[src/rtl/serial_add_sub_unit.sv]
// Bit-serial WIDTH-bit adder/subtractor: one full-adder slice (two half adders + OR)
// fed by operand shift registers and a carry flop. Define OVF_FLAG_EN to add overflow_o.

module half_adder (
   input  logic i_a,
   input  logic i_b,
   output logic o_s,
   output logic o_c
);
   assign o_s = i_a ^ i_b;
   assign o_c = i_a & i_b;
endmodule

module serial_add_sub_unit #(
   parameter int WIDTH = 4
) (
   input  logic             clk_i,
   input  logic             rst_n_i,
   input  logic             start_i,
   output logic             ready_o,
   input  logic [WIDTH-1:0] a_i,
   input  logic [WIDTH-1:0] b_i,
   input  logic             sub_i,
   output logic [WIDTH-1:0] sum_o,
   output logic             carry_o,
   output logic             valid_o,
   input  logic             result_ready_i
`ifdef OVF_FLAG_EN
   ,
   output logic             overflow_o
`endif
);
   localparam int CW = (WIDTH > 2) ? $clog2(WIDTH) : 1;

   typedef enum logic [1:0] {S_IDLE, S_SHIFT, S_DONE} state_t;

   state_t           r_state;
   state_t           w_state_next;
   logic [WIDTH-1:0] r_a;
   logic [WIDTH-1:0] r_b;
   logic [WIDTH-2:0] r_res;
   logic [WIDTH-1:0] r_sum;
   logic             r_c;
   logic             r_carry;
   logic [CW-1:0]    r_cnt;

   logic             w_accept;
   logic             w_last;
   logic             w_s1;
   logic             w_c1;
   logic             w_s;
   logic             w_c2;
   logic             w_cout;
   logic [WIDTH-1:0] w_res_next;

   half_adder u_ha0 (.i_a(r_a[0]), .i_b(r_b[0]), .o_s(w_s1), .o_c(w_c1));
   half_adder u_ha1 (.i_a(w_s1),   .i_b(r_c),    .o_s(w_s),  .o_c(w_c2));

   assign w_cout     = w_c1 | w_c2;
   assign w_last     = (r_cnt == CW'(WIDTH - 1));
   assign w_res_next = {w_s, r_res};
   assign w_accept   = start_i & ready_o;

   always_ff @(posedge clk_i) begin
      if (!rst_n_i) r_state <= S_IDLE;
      else          r_state <= w_state_next;
   end

   always_comb begin
      w_state_next = r_state;
      case (r_state)
         S_IDLE:  if (start_i) w_state_next = S_SHIFT;
         S_SHIFT: if (w_last) w_state_next = S_DONE;
         S_DONE:  if (result_ready_i) w_state_next = start_i ? S_SHIFT : S_IDLE;
         default: w_state_next = S_IDLE;
      endcase
   end

   always_comb begin
      ready_o = (r_state == S_IDLE) | ((r_state == S_DONE) & result_ready_i);
      valid_o = (r_state == S_DONE);
   end

`ifdef OVF_FLAG_EN
   logic r_ovf;
   assign overflow_o = r_ovf;
`endif

   // Result bits collect in r_res; the visible outputs update only on the final bit.
   always_ff @(posedge clk_i) begin
      if (!rst_n_i) begin
         r_a     <= '0;
         r_b     <= '0;
         r_c     <= 1'b0;
         r_cnt   <= '0;
         r_res   <= '0;
         r_sum   <= '0;
         r_carry <= 1'b0;
`ifdef OVF_FLAG_EN
         r_ovf   <= 1'b0;
`endif
      end else if (w_accept) begin
         r_a   <= a_i;
         r_b   <= b_i ^ {WIDTH{sub_i}};
         r_c   <= sub_i;
         r_cnt <= '0;
      end else if (r_state == S_SHIFT) begin
         r_a   <= r_a >> 1;
         r_b   <= r_b >> 1;
         r_c   <= w_cout;
         r_res <= w_res_next[WIDTH-1:1];
         r_cnt <= r_cnt + CW'(1);
         if (w_last) begin
            r_sum   <= w_res_next;
            r_carry <= w_cout;
`ifdef OVF_FLAG_EN
            r_ovf   <= r_c ^ w_cout;
`endif
         end
      end
   end

   assign sum_o   = r_sum;
   assign carry_o = r_carry;

endmodule

[config.mk]
export PLATFORM = ihp-sg13g2
export DESIGN_NAME = serial_add_sub_unit
export DESIGN_NICKNAME = d
export VERILOG_FILES = /design/src/rtl/serial_add_sub_unit.sv
export SDC_FILE = /design/constraint.sdc
export NUM_CORES = 1
export LEC_CHECK = 0
export ABC_CLOCK_PERIOD_IN_PS = 1200
export BUFFER_PORTS_ARGS = -buffer_cell sg13g2_buf_4
export CAP_MARGIN = 20
export CORE_UTILIZATION = 35
export CTS_CLUSTER_DIAMETER = 100
export DETAILED_ROUTE_END_ITERATION = 8
export HOLD_SLACK_MARGIN = 0.02
export REMOVE_ABC_BUFFERS = 1
export SLEW_MARGIN = 5
export SYNTH_ARGS = -nofsm -noshare
export SYNTH_HDL_FRONTEND = slang
export SYNTH_SLANG_ARGS = --single-unit
[constraint.sdc]
create_clock -name clk_i -period 1.2 [get_ports clk_i]
set_clock_uncertainty 0.15 [all_clocks]
set_input_delay 0.24 -clock clk_i [delete_from_list [all_inputs] [get_ports clk_i]]
set_output_delay 0.24 -clock clk_i [all_outputs]
set_load 0.01 [all_outputs]
==> results, run 1 <==
- Measured in cells, the most critical reg-to-reg path has a length of 5.
- After detailed placement, the design holds a cell count of 150.
- The final global-route overflow total is 0.
- The total number of yosys warnings is 1.
- After detailed routing, the average wire length per cell comes to 19.7 µm.
- The die is between 100 and 150 µm wide.
- For the worst setup path, the data required time is just over 0.8 ns.
- The maximum fanout along the worst path is 4.
- The number of pins with negative max-slew slack in the final report is 0.
- The clock sink count is 21.
- The largest net degree at the start of global routing is 9.
- The data arrival at the endpoint of the critical path is around 0.74 ns.
- The die footprint is around 0.012 mm².
- The placer's final routability congestion estimate is 0.527.
- The standby leakage power is about 0.17 µW.
- The total non-filler cell area in the finished layout is between 0.002 and 0.0025 mm².
- For this run, design rule violations remaining after detail routing come to 0.
- The maximum achievable frequency is 0.886 GHz.
- The count of non-filler cells in the finished layout is between 150 and 200.
- The detailed router placed roughly 800 vias in this run.
- The register-to-register path setup slack is about 0.14 ns.
- The first-pass detailed-route iteration total is 4.
- The number of hold buffers added after CTS was 0.
- The sink of the worst hold path is r_state[1]$_SDFFE_PN0P_.
- The flow ran to the end, and the final reports show no timing, DRC or antenna violations.
- Using the TritonRoute via totals, the vias-per-cell ratio works out to between 5 and 6.
- The worst hold path was traced through 3 stages.
- The wire length of the first global-routing pass is around 5000 µm.
- In this run the critical register-to-register path is launched from r_state[0]$_SDFFE_PN0P_.
- The start point of the worst min-delay path is rst_n_i.
- Across all hold checks on the routed design, the worst slack comes to between 0.04 and 0.05 ns.
- The starting density of the core is 0.377.
- The total CTS buffers is 5.
- The post-synthesis instance area is 0.00185 mm².
- Setup repair after global routing left no endpoint under its margin.
- For this design the ratio of total power to cell area is a little over 600 mW/mm².
- The max-slew headroom at the worst pin is 0.931.
- Total power for the finished layout comes to about 1400 µW.
- The clock transition at the register clock pins on the worst setup and hold paths after CTS is ~0.04 ns.
- In this run the critical register-to-register path is captured at sum_o[0]$_SDFFE_PN0P_.
- The total count of hold-check failures in the final report came to 0.
- The post-synthesis average cell area is between 15 and 20 µm².
- The final net count is 170.
- The smallest clock period supported by the final layout is computed as about 1.1 ns.
- The critical path endpoint category is an output port.
- The instance area at placement is ~0.0023 mm².
- The wire-length estimate of the detail-placed layout is about 2400 µm.
- The max-fanout violation count is 0.
- The core region is between 0.004 and 0.005 mm².
- The worst voltage drop across the vdd grid is about 16 mV.
- The H-tree depth reported by CTS is 2.
- The number of I/O pins is 20.
- The setup TNS is 0 ns.
- The cell with the largest stage delay on the worst path is dfrbpq_1.
- The number of global-route vias before repair is about 840.
- The fraction of the yosys area taken by sequential cells is 0.557.
- For this run, the total global-route usage over all layers was measured as 0.0430.
- Max-cap violations in this run came to 0.
- The setup path with the least slack is of type flip-flop to output port.
- The tap cell count is 0.
- The slew at the pin closest to its max-slew limit is ~0.17 ns.
- The CTS tree is built.
- The final number of setup-violating endpoints is 0.
- The clock latency reported for the late side of the worst-skew pair is approximately 0.2 ns.
- The overall die height is roughly 110 µm.
- The share of cells above drive strength 1 is 0.184.
- The number of port buffers is 19.
- For this run, the slowest stage of the critical path takes ~0.21 ns.
- The number of placement rows is 18.
- Traced cell by cell, the critical path runs through nand2b_1, nor2b_1, buf_4.
- The number of buffers on the longest clock path is 2.
- The tightest min-delay check is of the input pin to flip-flop type.
- The number of library cell types mapped by synthesis is 22.
- Synthesis inferred 21 register bits.
- The count of nets left with antenna violations once routing finished came out at 0.
- The number of buffers inserted by post-CTS setup repair is 0.
- The area growth from synthesis to layout is 28.7%.
- After the first detailed-routing iteration, the DRC count stood at 45.
- The worst setup path is launched from a flip-flop.
- The number of diodes added for antenna fixing is 0.
- The number of instances in the synthesized netlist is ~110.
- The cell sitting at the root of the clock tree is a buf_4.
- The routed design has roughly 3100 µm of wire.
- Dividing the final minimum period by the clock period gives 0.940.
- The number of antenna violations at the first check in global routing is 0.
- The number of instances resized during post-cts repair is 0.
-- cell families (layout without fill, tap and decap cells) --
family / count (synthesis) / after routing / share of synthesized area
AND/OR/NAND/NOR: 42 / 42 / 0.186
other: 1 / 21 / 0.00393
buffers and inverters: 7 / 37 / 0.0363
flip-flops: 21 / 21 / 0.557
AO/OA/AOI/OAI: 29 / 29 / 0.154
XOR/XNOR: 8 / 8 / 0.0628
-- routing by layer --
layer	GRT usage	wire length (µm)
Metal3	0.0591	1320
Metal2	0.121	1760
Metal4	0	47
Metal5	0	0
-- cell usage in the layout, fill, tap and decap left out, types with 2 or more instances in the layout --
| master | instances |
|---|---|
| inv_1 | 5 |
| nand3_1 | 2 |
| buf_4 | 24 |
| nand2b_1 | 7 |
| a22oi_1 | 7 |
| nor3_1 | 2 |
| a21oi_1 | 19 |
| xor2_1 | 5 |
| nor2_1 | 2 |
| dfrbpq_1 | 21 |
| nand2_1 | 22 |
| nor2b_1 | 4 |
| buf_1 | 6 |
| tiehi | 21 |
| xnor2_1 | 3 |
-- cell type report --
| class | instances | area [µm²] |
|---|---|---|
| flip-flops and latches | 21 | 1030 |
| tie cells | 21 | 152 |
| inverters | 2 | 10.9 |
| clock inverters | 3 | 16.3 |
| fillers | 302 | 2520 |
| multi-input cells | 79 | 746 |
| repair buffers | 27 | 352 |
| clock buffers | 5 | 72.6 |
-- worst max path at each step --
stage                     depth (start not counted)               startpoint  slack [ns]                    end
after global routing                              3  r_state[1]$_SDFFE_PN0P_        0.03                ready_o
final                                             3  r_state[1]$_SDFFE_PN0P_        0.07                ready_o
after detailed placement                          6           result_ready_i        0.09    r_a[2]$_SDFFE_PN0P_
after floorplan                                   4  r_state[0]$_SDFFE_PN0P_        0.10  sum_o[0]$_SDFFE_PN0P_
after global placement                            6           result_ready_i        0.11    r_b[2]$_SDFFE_PN0P_
after CTS                                         3  r_state[1]$_SDFFE_PN0P_        0.07                ready_o
-- metrics by stage --
stage	setup slack (ns)	util
after floorplan	0.104	-
after global placement	0.106	0.467
after CTS	0.0686	0.486
after global routing	0.0258	0.486
final	0.0719	0.486
after detailed placement	0.0892	0.467
-- worst max-delay path: cells and delay by family (launching register included) --
| kind | cells | cell delay [ns] |
|---|---|---|
| buffers and inverters | 1 | 0.11 |
| DFF | 1 | 0.21 |
| and+or+nand+nor | 2 | 0.22 |
-- synthesized netlist by cell type, drive strengths merged --
library cell  instances  share of area
inv                   2         0.0059
dfrbpq               21           0.56
nor3                  2         0.0098
nor2                  2         0.0079
and3                  1         0.0069
a21o                  1         0.0069
tiehi                 1         0.0039
a21oi                20           0.10
nor2b                 5          0.027
buf                   5          0.030
xnor2                 3          0.024
xor2                  5          0.039
a22oi                 7          0.041
nand2b                7          0.034
and2                  1         0.0049
nand3                 2         0.0098
nand2                22          0.086
o21ai                 1         0.0049
-- flip-flops by register name, summed over array words and instances, names as in the netlist --
name and count:
r_state 2, r_b 4, carry_o 1, r_c 1, sum_o 4, r_res 3, r_a 4, r_cnt 2
-- report_power, final --
part	internal (µW)	switching, µW	total [µW]
clock network	161	168	329
registers	981	12.5	994
logic	58.8	63.2	122
total	1200	244	1440
Note: power is estimated with default switching activity, not from simulation.
==> run 2: changes to the inputs <==
Settings changed: ABC_CLOCK_PERIOD_IN_PS 1200 to unset, CELL_PAD_IN_SITES_DETAIL_PLACEMENT set to 1, CELL_PAD_IN_SITES_GLOBAL_PLACEMENT set to 1, PLACE_DENSITY set to 0.69.
==> run 2 against run 1 <==
  * Critical path depth stayed put
  * Via count is 3.2% higher
  * Highest routed layer unchanged
  * Core utilization is 0.19 points lower
  * Flip-flop and latch count stayed put
  * Worst hold slack better by 0.0033 ns
  * Count of clock-buffer cells in the layout stayed put
  * Sequential share of layout area is 0.17 points higher
  * Die area stayed put
==> results, run 2 (synthesis gave the netlist of run 1 again) <==
- The total count of hold-check failures in the final report was 0.
- The run finished with clean final reports.
- The analysis attributes to net switching a power of about 240 µW.
- The share of total power dissipated in combinational logic is 0.083.
- The first element of the critical path is r_state[1]$_SDFFE_PN0P_.
- The sequential power share is 0.691.
- The type of the setup path with the least slack is flip-flop to output port.
- The worst voltage drop across the vdd grid is between 2 and 2.5 mV.
- The routed via count is 829.
- Row generation in the floorplan step produced 18 rows.
- Setup repair after global routing left no endpoint under its margin.
- The max-slew headroom at the worst pin is 0.927.
- The largest net degree at the start of global routing is 9.
- The fraction of power spent switching nets is 0.169.
- Measured on the finished design, the core utilization comes to 0.484.
- The core footprint is 0.00490 mm².
- The wire length of the first global-routing pass is roughly 5400 µm.
- For the worst-skew pair, the clock arrives at the later sink with an insertion delay of roughly 0.19 ns.
- The tightest min-delay check is of the input pin to flip-flop type.
- The startpoint identified for the worst register-to-register timing path is r_state[0]$_SDFFE_PN0P_.
- The critical path endpoint category is an output port.
- The worst hold path was traced through 3 stages.
- The detailed router put a total of 1890 µm of wire on Metal2.
- Internal power comes to 1200 µW.
- The last element of the critical path is ready_o.
- The standby leakage power is between 0.15 and 0.2 µW.
- The tap cell count is 0.
- Once placement completed, the tool counted placed cells totaling 150.
- Of the available clock period, the critical path in the final layout requires 0.938.
- The worst setup path is launched from a flip-flop.
- Timing would allow up to slightly below 0.9 GHz.
- Data on the critical path arrives at its endpoint at 0.74 ns.
- In this run the worst path has a maximum fanout of 4.
- The placer's final routability congestion estimate is 0.462.
- The first-pass detailed-route iteration total is 3.
- In this run, the number of DRC markers left after iteration 0 of detailed routing was 31.
- The share of total power dissipated in the clock network is 0.227.
- The total power divided by cell area is 608 mW/mm².
- The max-fanout violation count is 0.
- The cell sitting at the root of the clock tree is a buf_4.
- The clock sink count is 21.
- Leaving out fill and tap cells, the most frequent cell in the layout is buf_4.
- The total overflow left after global routing is 0.
- After clock tree synthesis, the repair step resized 0 gates.
- The share of cells above drive strength 1 is 0.184.
- The capture point of the worst reg-to-reg path is sum_o[3]$_SDFFE_PN0P_.
- After clock tree synthesis, the clock-pin slew on the worst setup and hold paths is roughly 0.04 ns.
- For this run, design rule violations remaining after detail routing come to 0.
- The number of buffers on the longest clock path is 2.
- The number of buffers inserted by post-CTS setup repair is 0.
- The Metal3 layer wire length in the routed design is about 1400 µm.
- The final routed wire length divided by cell count is about 21 µm.
- The CTS tree is built.
- The H-tree depth reported by CTS is 2.
- The number of port buffers is 19.
- The die is between 100 and 150 µm wide.
- Counting the fill cells in the layout gives ~350.
- After routing, the total negative slack on setup checks comes to 0 ns.
- In this run the remaining antenna-violating nets after routing total 0.
- Detailed placement ended at an HPWL of between 2000 and 3000 µm.
- The final net count is 170.
- After detailed routing, the number of vias per cell comes to 5.25.
- The overall die height is approximately 110 µm.
- The clock period could shrink to 1.13 ns.
- The number of antenna diodes in the final layout is 0.
- Pin placement for this block handled 20 I/O pins.
- The register-to-register path setup slack is ~0.090 ns.
- The number of antenna violations at the first check in global routing came to 0.
- The die covers 0.0116 mm².
- The number of pins with negative max-slew slack in the final report is 0.
- The global-route total usage across every layer is 0.0453.
- Setup violations remaining at the end of the flow were counted as 0.
- The total routed wirelength is about 3300 µm.
- The finished layout holds roughly 160 standard cells, fillers aside.
- The data required time at the worst endpoint is between 0.8 and 0.9 ns.
- Across the run, the number of max-cap violations was 0.
- The number of buffers inserted by hold repair at cts is 0.
- Compared with the post-synthesis result, the final layout area differs by 28.2%.
- The starting density of the core is 0.377.
- In the layout the commonest cells are buf_4, nand2_1, dfrbpq_1, tiehi, a21oi_1.
- The total length of routed Metal4 wires is ~7 µm.
- The post-layout total power is ~1400 µW.
- The slew at the pin closest to its max-slew limit is about 0.18 ns.
- The total CTS buffers is 5.
- The number of global-route vias before repair came to a little under 900.
- Measured in cells, the most critical reg-to-reg path has a length of 5.
## run 2: worst min-delay path by stage
stage / from / slack [ns] / to
4_1_cts: rst_n_i / 0.04 / r_state[1]$_SDFFE_PN0P_
5_1_grt: rst_n_i / 0.04 / r_state[1]$_SDFFE_PN0P_
3_5_place_dp: r_res[0]$_SDFFE_PN0P_ / 0.14 / sum_o[0]$_SDFFE_PN0P_
3_3_place_gp: r_a[2]$_SDFFE_PN0P_ / 0.14 / r_a[2]$_SDFFE_PN0P_
2_1_floorplan: r_res[0]$_SDFFE_PN0P_ / 0.12 / sum_o[0]$_SDFFE_PN0P_
6_report: rst_n_i / 0.05 / r_state[1]$_SDFFE_PN0P_
## run 2: final cells by class
class	count	area, µm²	area share
Sequential cell	21	1030	0.434
Multi-Input combinational cell	79	746	0.315
Timing Repair Buffer	27	343	0.145
Tie cell	21	152	0.0643
Clock buffer	5	72.6	0.0306
Clock inverter	3	16.3	0.00689
Inverter	2	10.9	0.00459
## run 2: per-layer routing
metal   up-vias  global-route usage  share of wire
Metal4        0                   0         0.0021
Metal5        -                   0              0
Metal2      368               0.119           0.57
Metal1      459                   -              -
Metal3        2              0.0682           0.42
## run 2: worst max-delay path: stages, from the launching register on
cell and delay [ns]:
dfrbpq_1 0.22, nand2b_1 0.14, nor2b_1 0.11, buf_4 0.08
## run 2: stage by stage
step | worst slack (ns) | hold WS (ns) | cell area [µm²]
6_report | 0.0739 | 0.0483 | 2370
5_1_grt | 0.000194 | 0.0432 | 2370
4_1_cts | 0.0577 | 0.0423 | 2370
3_5_place_dp | 0.0755 | 0.144 | 2280
3_3_place_gp | 0.0837 | 0.142 | 2280
2_1_floorplan | 0.104 | 0.123 | 1940
## run 2: power groups by stage
stage | Combinational, µW | Sequential [µW] | Clock (µW)
detailed placement | 119 | 1010 | 0
finish | 119 | 995 | 327
global placement | 118 | 1010 | 0
global route | 135 | 996 | 376
floorplan | 67.0 | 1000 | 0
CTS | 120 | 995 | 341
==> run 3: changes to the inputs <==
Settings changed: CAP_MARGIN 20 to unset, REMOVE_ABC_BUFFERS 1 to unset.
==> run 3 against run 2 <==
  * Via count is 3.1% lower
  * Critical endpoint unchanged
  * Cell count stayed put
  * Critical path depth stayed put
  * First-iteration DRC count is 32% higher
  * Largest cell class unchanged
  * Largest power group unchanged
==> results, run 3 (synthesis gave the netlist of run 1 again) <==
- The flow ran to the end, and the final reports show no timing, DRC or antenna violations.
- The top cell types in the final layout, fill and taps aside, are buf_4, nand2_1, dfrbpq_1, tiehi, a21oi_1.
- The repair_antennas step left the layout with diodes totalling 0.
- The post-route worst setup slack is 0.0676 ns.
- The tap cell count is 0.
- TritonCTS created 5 clock buffers.
- The clock tree root buffer cell is buf_4.
- The most common cell after layout, fill and taps aside is buf_4.
- The final critical-path required period is approximately 1.1 ns.
- In this design, the largest share of critical-path delay is due to simple AND/OR/NAND/NOR gates.
- For this block, the via count after detailed routing is between 800 and 900.
- TritonCTS built the clock tree.
- Summed over all failing endpoints, the final setup total negative slack is 0 ns.
- STA puts the critical path data required time at just over 0.8 ns.
- The number of pins with negative max-slew slack in the final report is 0.
- The number of antenna violations at the first check in global routing is 0.
- The H-tree depth reported by CTS is 2.
- The type of the setup path with the least slack is flip-flop to output port.
- The path type of the worst min-delay path is input pin to flip-flop.
- The final net count is 170.
- The die is approximately 110 µm tall.
- Excluding fillers, the count of instances in the completed layout stands at around 160.
- The total length of routed Metal4 wires is about 3 µm.
- Detailed placement ended at an HPWL of 2480 µm.
- Once detail routing completed, the nets flagged for antenna violations numbered 0.
- The Metal3 layer wire length in the routed design is 1430 µm.
- The number of instances resized during post-cts repair is 0.
- Counting the fill cells in the layout gives ~350.
- The number of I/O pins is 20.
- The ratio of routed vias to standard cells is slightly above 5.
- The number of buffers inserted by hold repair at cts is 0.
- The die covers about 0.012 mm².
- Dividing the final minimum period by the clock period gives 0.944.
- Of the cells placed in the final design, the portion with a size suffix greater than 1 is 0.196.
- Clock-pin slew was measured on the worst setup and hold paths at roughly 0.040 ns.
- The tree built by TritonCTS fans out to 21 sinks.
- The first-pass detailed-route iteration total is 3.
- The max-slew headroom at the worst pin is 0.925.
- The worst voltage drop across the vdd grid is 3.98 mV.
- The initial utilization of the core area, before any placement, comes to 0.377.
- The die is between 100 and 150 µm wide.
- For the worst setup path, the data arrival time is around 0.74 ns.
- The slew at the pin closest to its max-slew limit is ~0.19 ns.
- In this run, placement finished with an instance count of 150.
- In the routed design, unresolved DRC markers number 0.
- The kind of launch point of the worst setup path is a flip-flop.
- The max-fanout violation count is 0.
- The maximum achievable frequency is a little under 0.9 GHz.
- The number of global-route vias before repair is about 920.
- The count of buffers added on input and output ports is 19.
- The standby leakage power is between 0.15 and 0.2 µW.
- The slowest stage of the critical path belongs to the cell dfrbpq_1.
- The final standard cell utilization of the core is 0.486.
- The total count of hold-check failures in the final report came to 0.
- On the final layout, the worst hold slack is 0.0481 ns.
- Entering global routing, the biggest net connects 9 pins.
- After detailed routing, the average wire length per cell comes to 20.2 µm.
- The initialized floorplan defines 18 standard-cell rows.
- The critical path goes through nand2b_1, nor2b_1, buf_4.
- The total routed wirelength is ~3200 µm.
- The critical path endpoint category is an output port.
- The largest single stage delay on the critical path is 0.22 ns.
- No sink is reached through more buffers than the 2 on the longest clock path.
- Setup repair after global routing left no endpoint under its margin.
- The core footprint is 0.00490 mm².
- The routed length on Metal2 is 1750 µm.
- OpenSTA, run right after detailed placement, puts the worst setup slack at about 0.063 ns.
- The final global-route overflow total is 0.
- The clock latency reported for the late side of the worst-skew pair is between 0.15 and 0.2 ns.
- Setup violations remaining at the end of the flow were counted as 0.
- The total of max-cap violations is 0.
- The first global-routing pass estimated roughly 5400 µm of wire.
- In this run the worst path has a maximum fanout of 4.
- Across every metal layer, demand over resource in global routing totals 0.0437.
- The placer's final routability congestion estimate is slightly below 0.5.
- In this run the post-CTS setup repair buffer count came out at 0.
- The area growth from synthesis to layout is 28.9%.
- For this block, the initial DRC count from the detailed router was 41.
- The buffering stage count on the worst path with inverters included is 1.
- The total power divided by cell area is slightly above 600 mW/mm².
==> run 3: cell types whose count changed in the layout (fill, tap and decap cells not counted) <==
| cell | before | now |
|---|---|---|
| buf_1 | 6 | 4 |
| buf_8 | 0 | 1 |
| buf_2 | 1 | 3 |
| buf_4 | 25 | 24 |
==> run 3: power breakdown <==
| group | switching, µW | internal, µW |
|---|---|---|
| logic | 65.2 | 59.7 |
| registers | 12.6 | 981 |
| clock network | 162 | 161 |
==> run 3: tightest hold or removal path: stages <==
cell	delay [ns]
buf_4	0.06
o21ai_1	0.03
inv_1	0.02
==> run 3: per-stage QoR <==
| step | total power (µW) | instance area [µm²] |
|---|---|---|
| finish | 1440 | 2380 |
| global route | 1500 | 2380 |
| CTS | 1460 | 2380 |
| detailed placement | 1130 | 2290 |
| global placement | 1130 | 2290 |
| floorplan | 1070 | 1990 |
==> run 3: area by class of cell <==
class                   count  area [µm²]  share of cell area
clock inverters             3        16.3             0.00685
clock buffers               5        72.6              0.0305
repair buffers             27         356               0.149
tie cells                  21         152              0.0640
inverters                   2        10.9             0.00457
flip-flops and latches     21        1030               0.432
multi-input cells          79         746               0.313
==> run 3: layer usage <==
metal | up-vias | part of all wire | track usage
Metal1 | 460 | - | -
Metal2 | 341 | 0.55 | 0.108
Metal3 | 2 | 0.45 | 0.0711
Metal4 | 0 | 0.00094 | 0
Metal5 | - | 0 | 0
==> run 3: final timing paths <==
check,startpoint,endpoint,slack [ns],cells after the start
worst max-delay path,r_state[1]$_SDFFE_PN0P_,ready_o,0.07,3
worst min-delay path,rst_n_i,r_state[1]$_SDFFE_PN0P_,0.05,3
worst max register to register,r_state[1]$_SDFFE_PN0P_,r_b[1]$_SDFFE_PN0P_,0.15,5
worst min register to register,r_res[0]$_SDFFE_PN0P_,sum_o[0]$_SDFFE_PN0P_,0.15,2
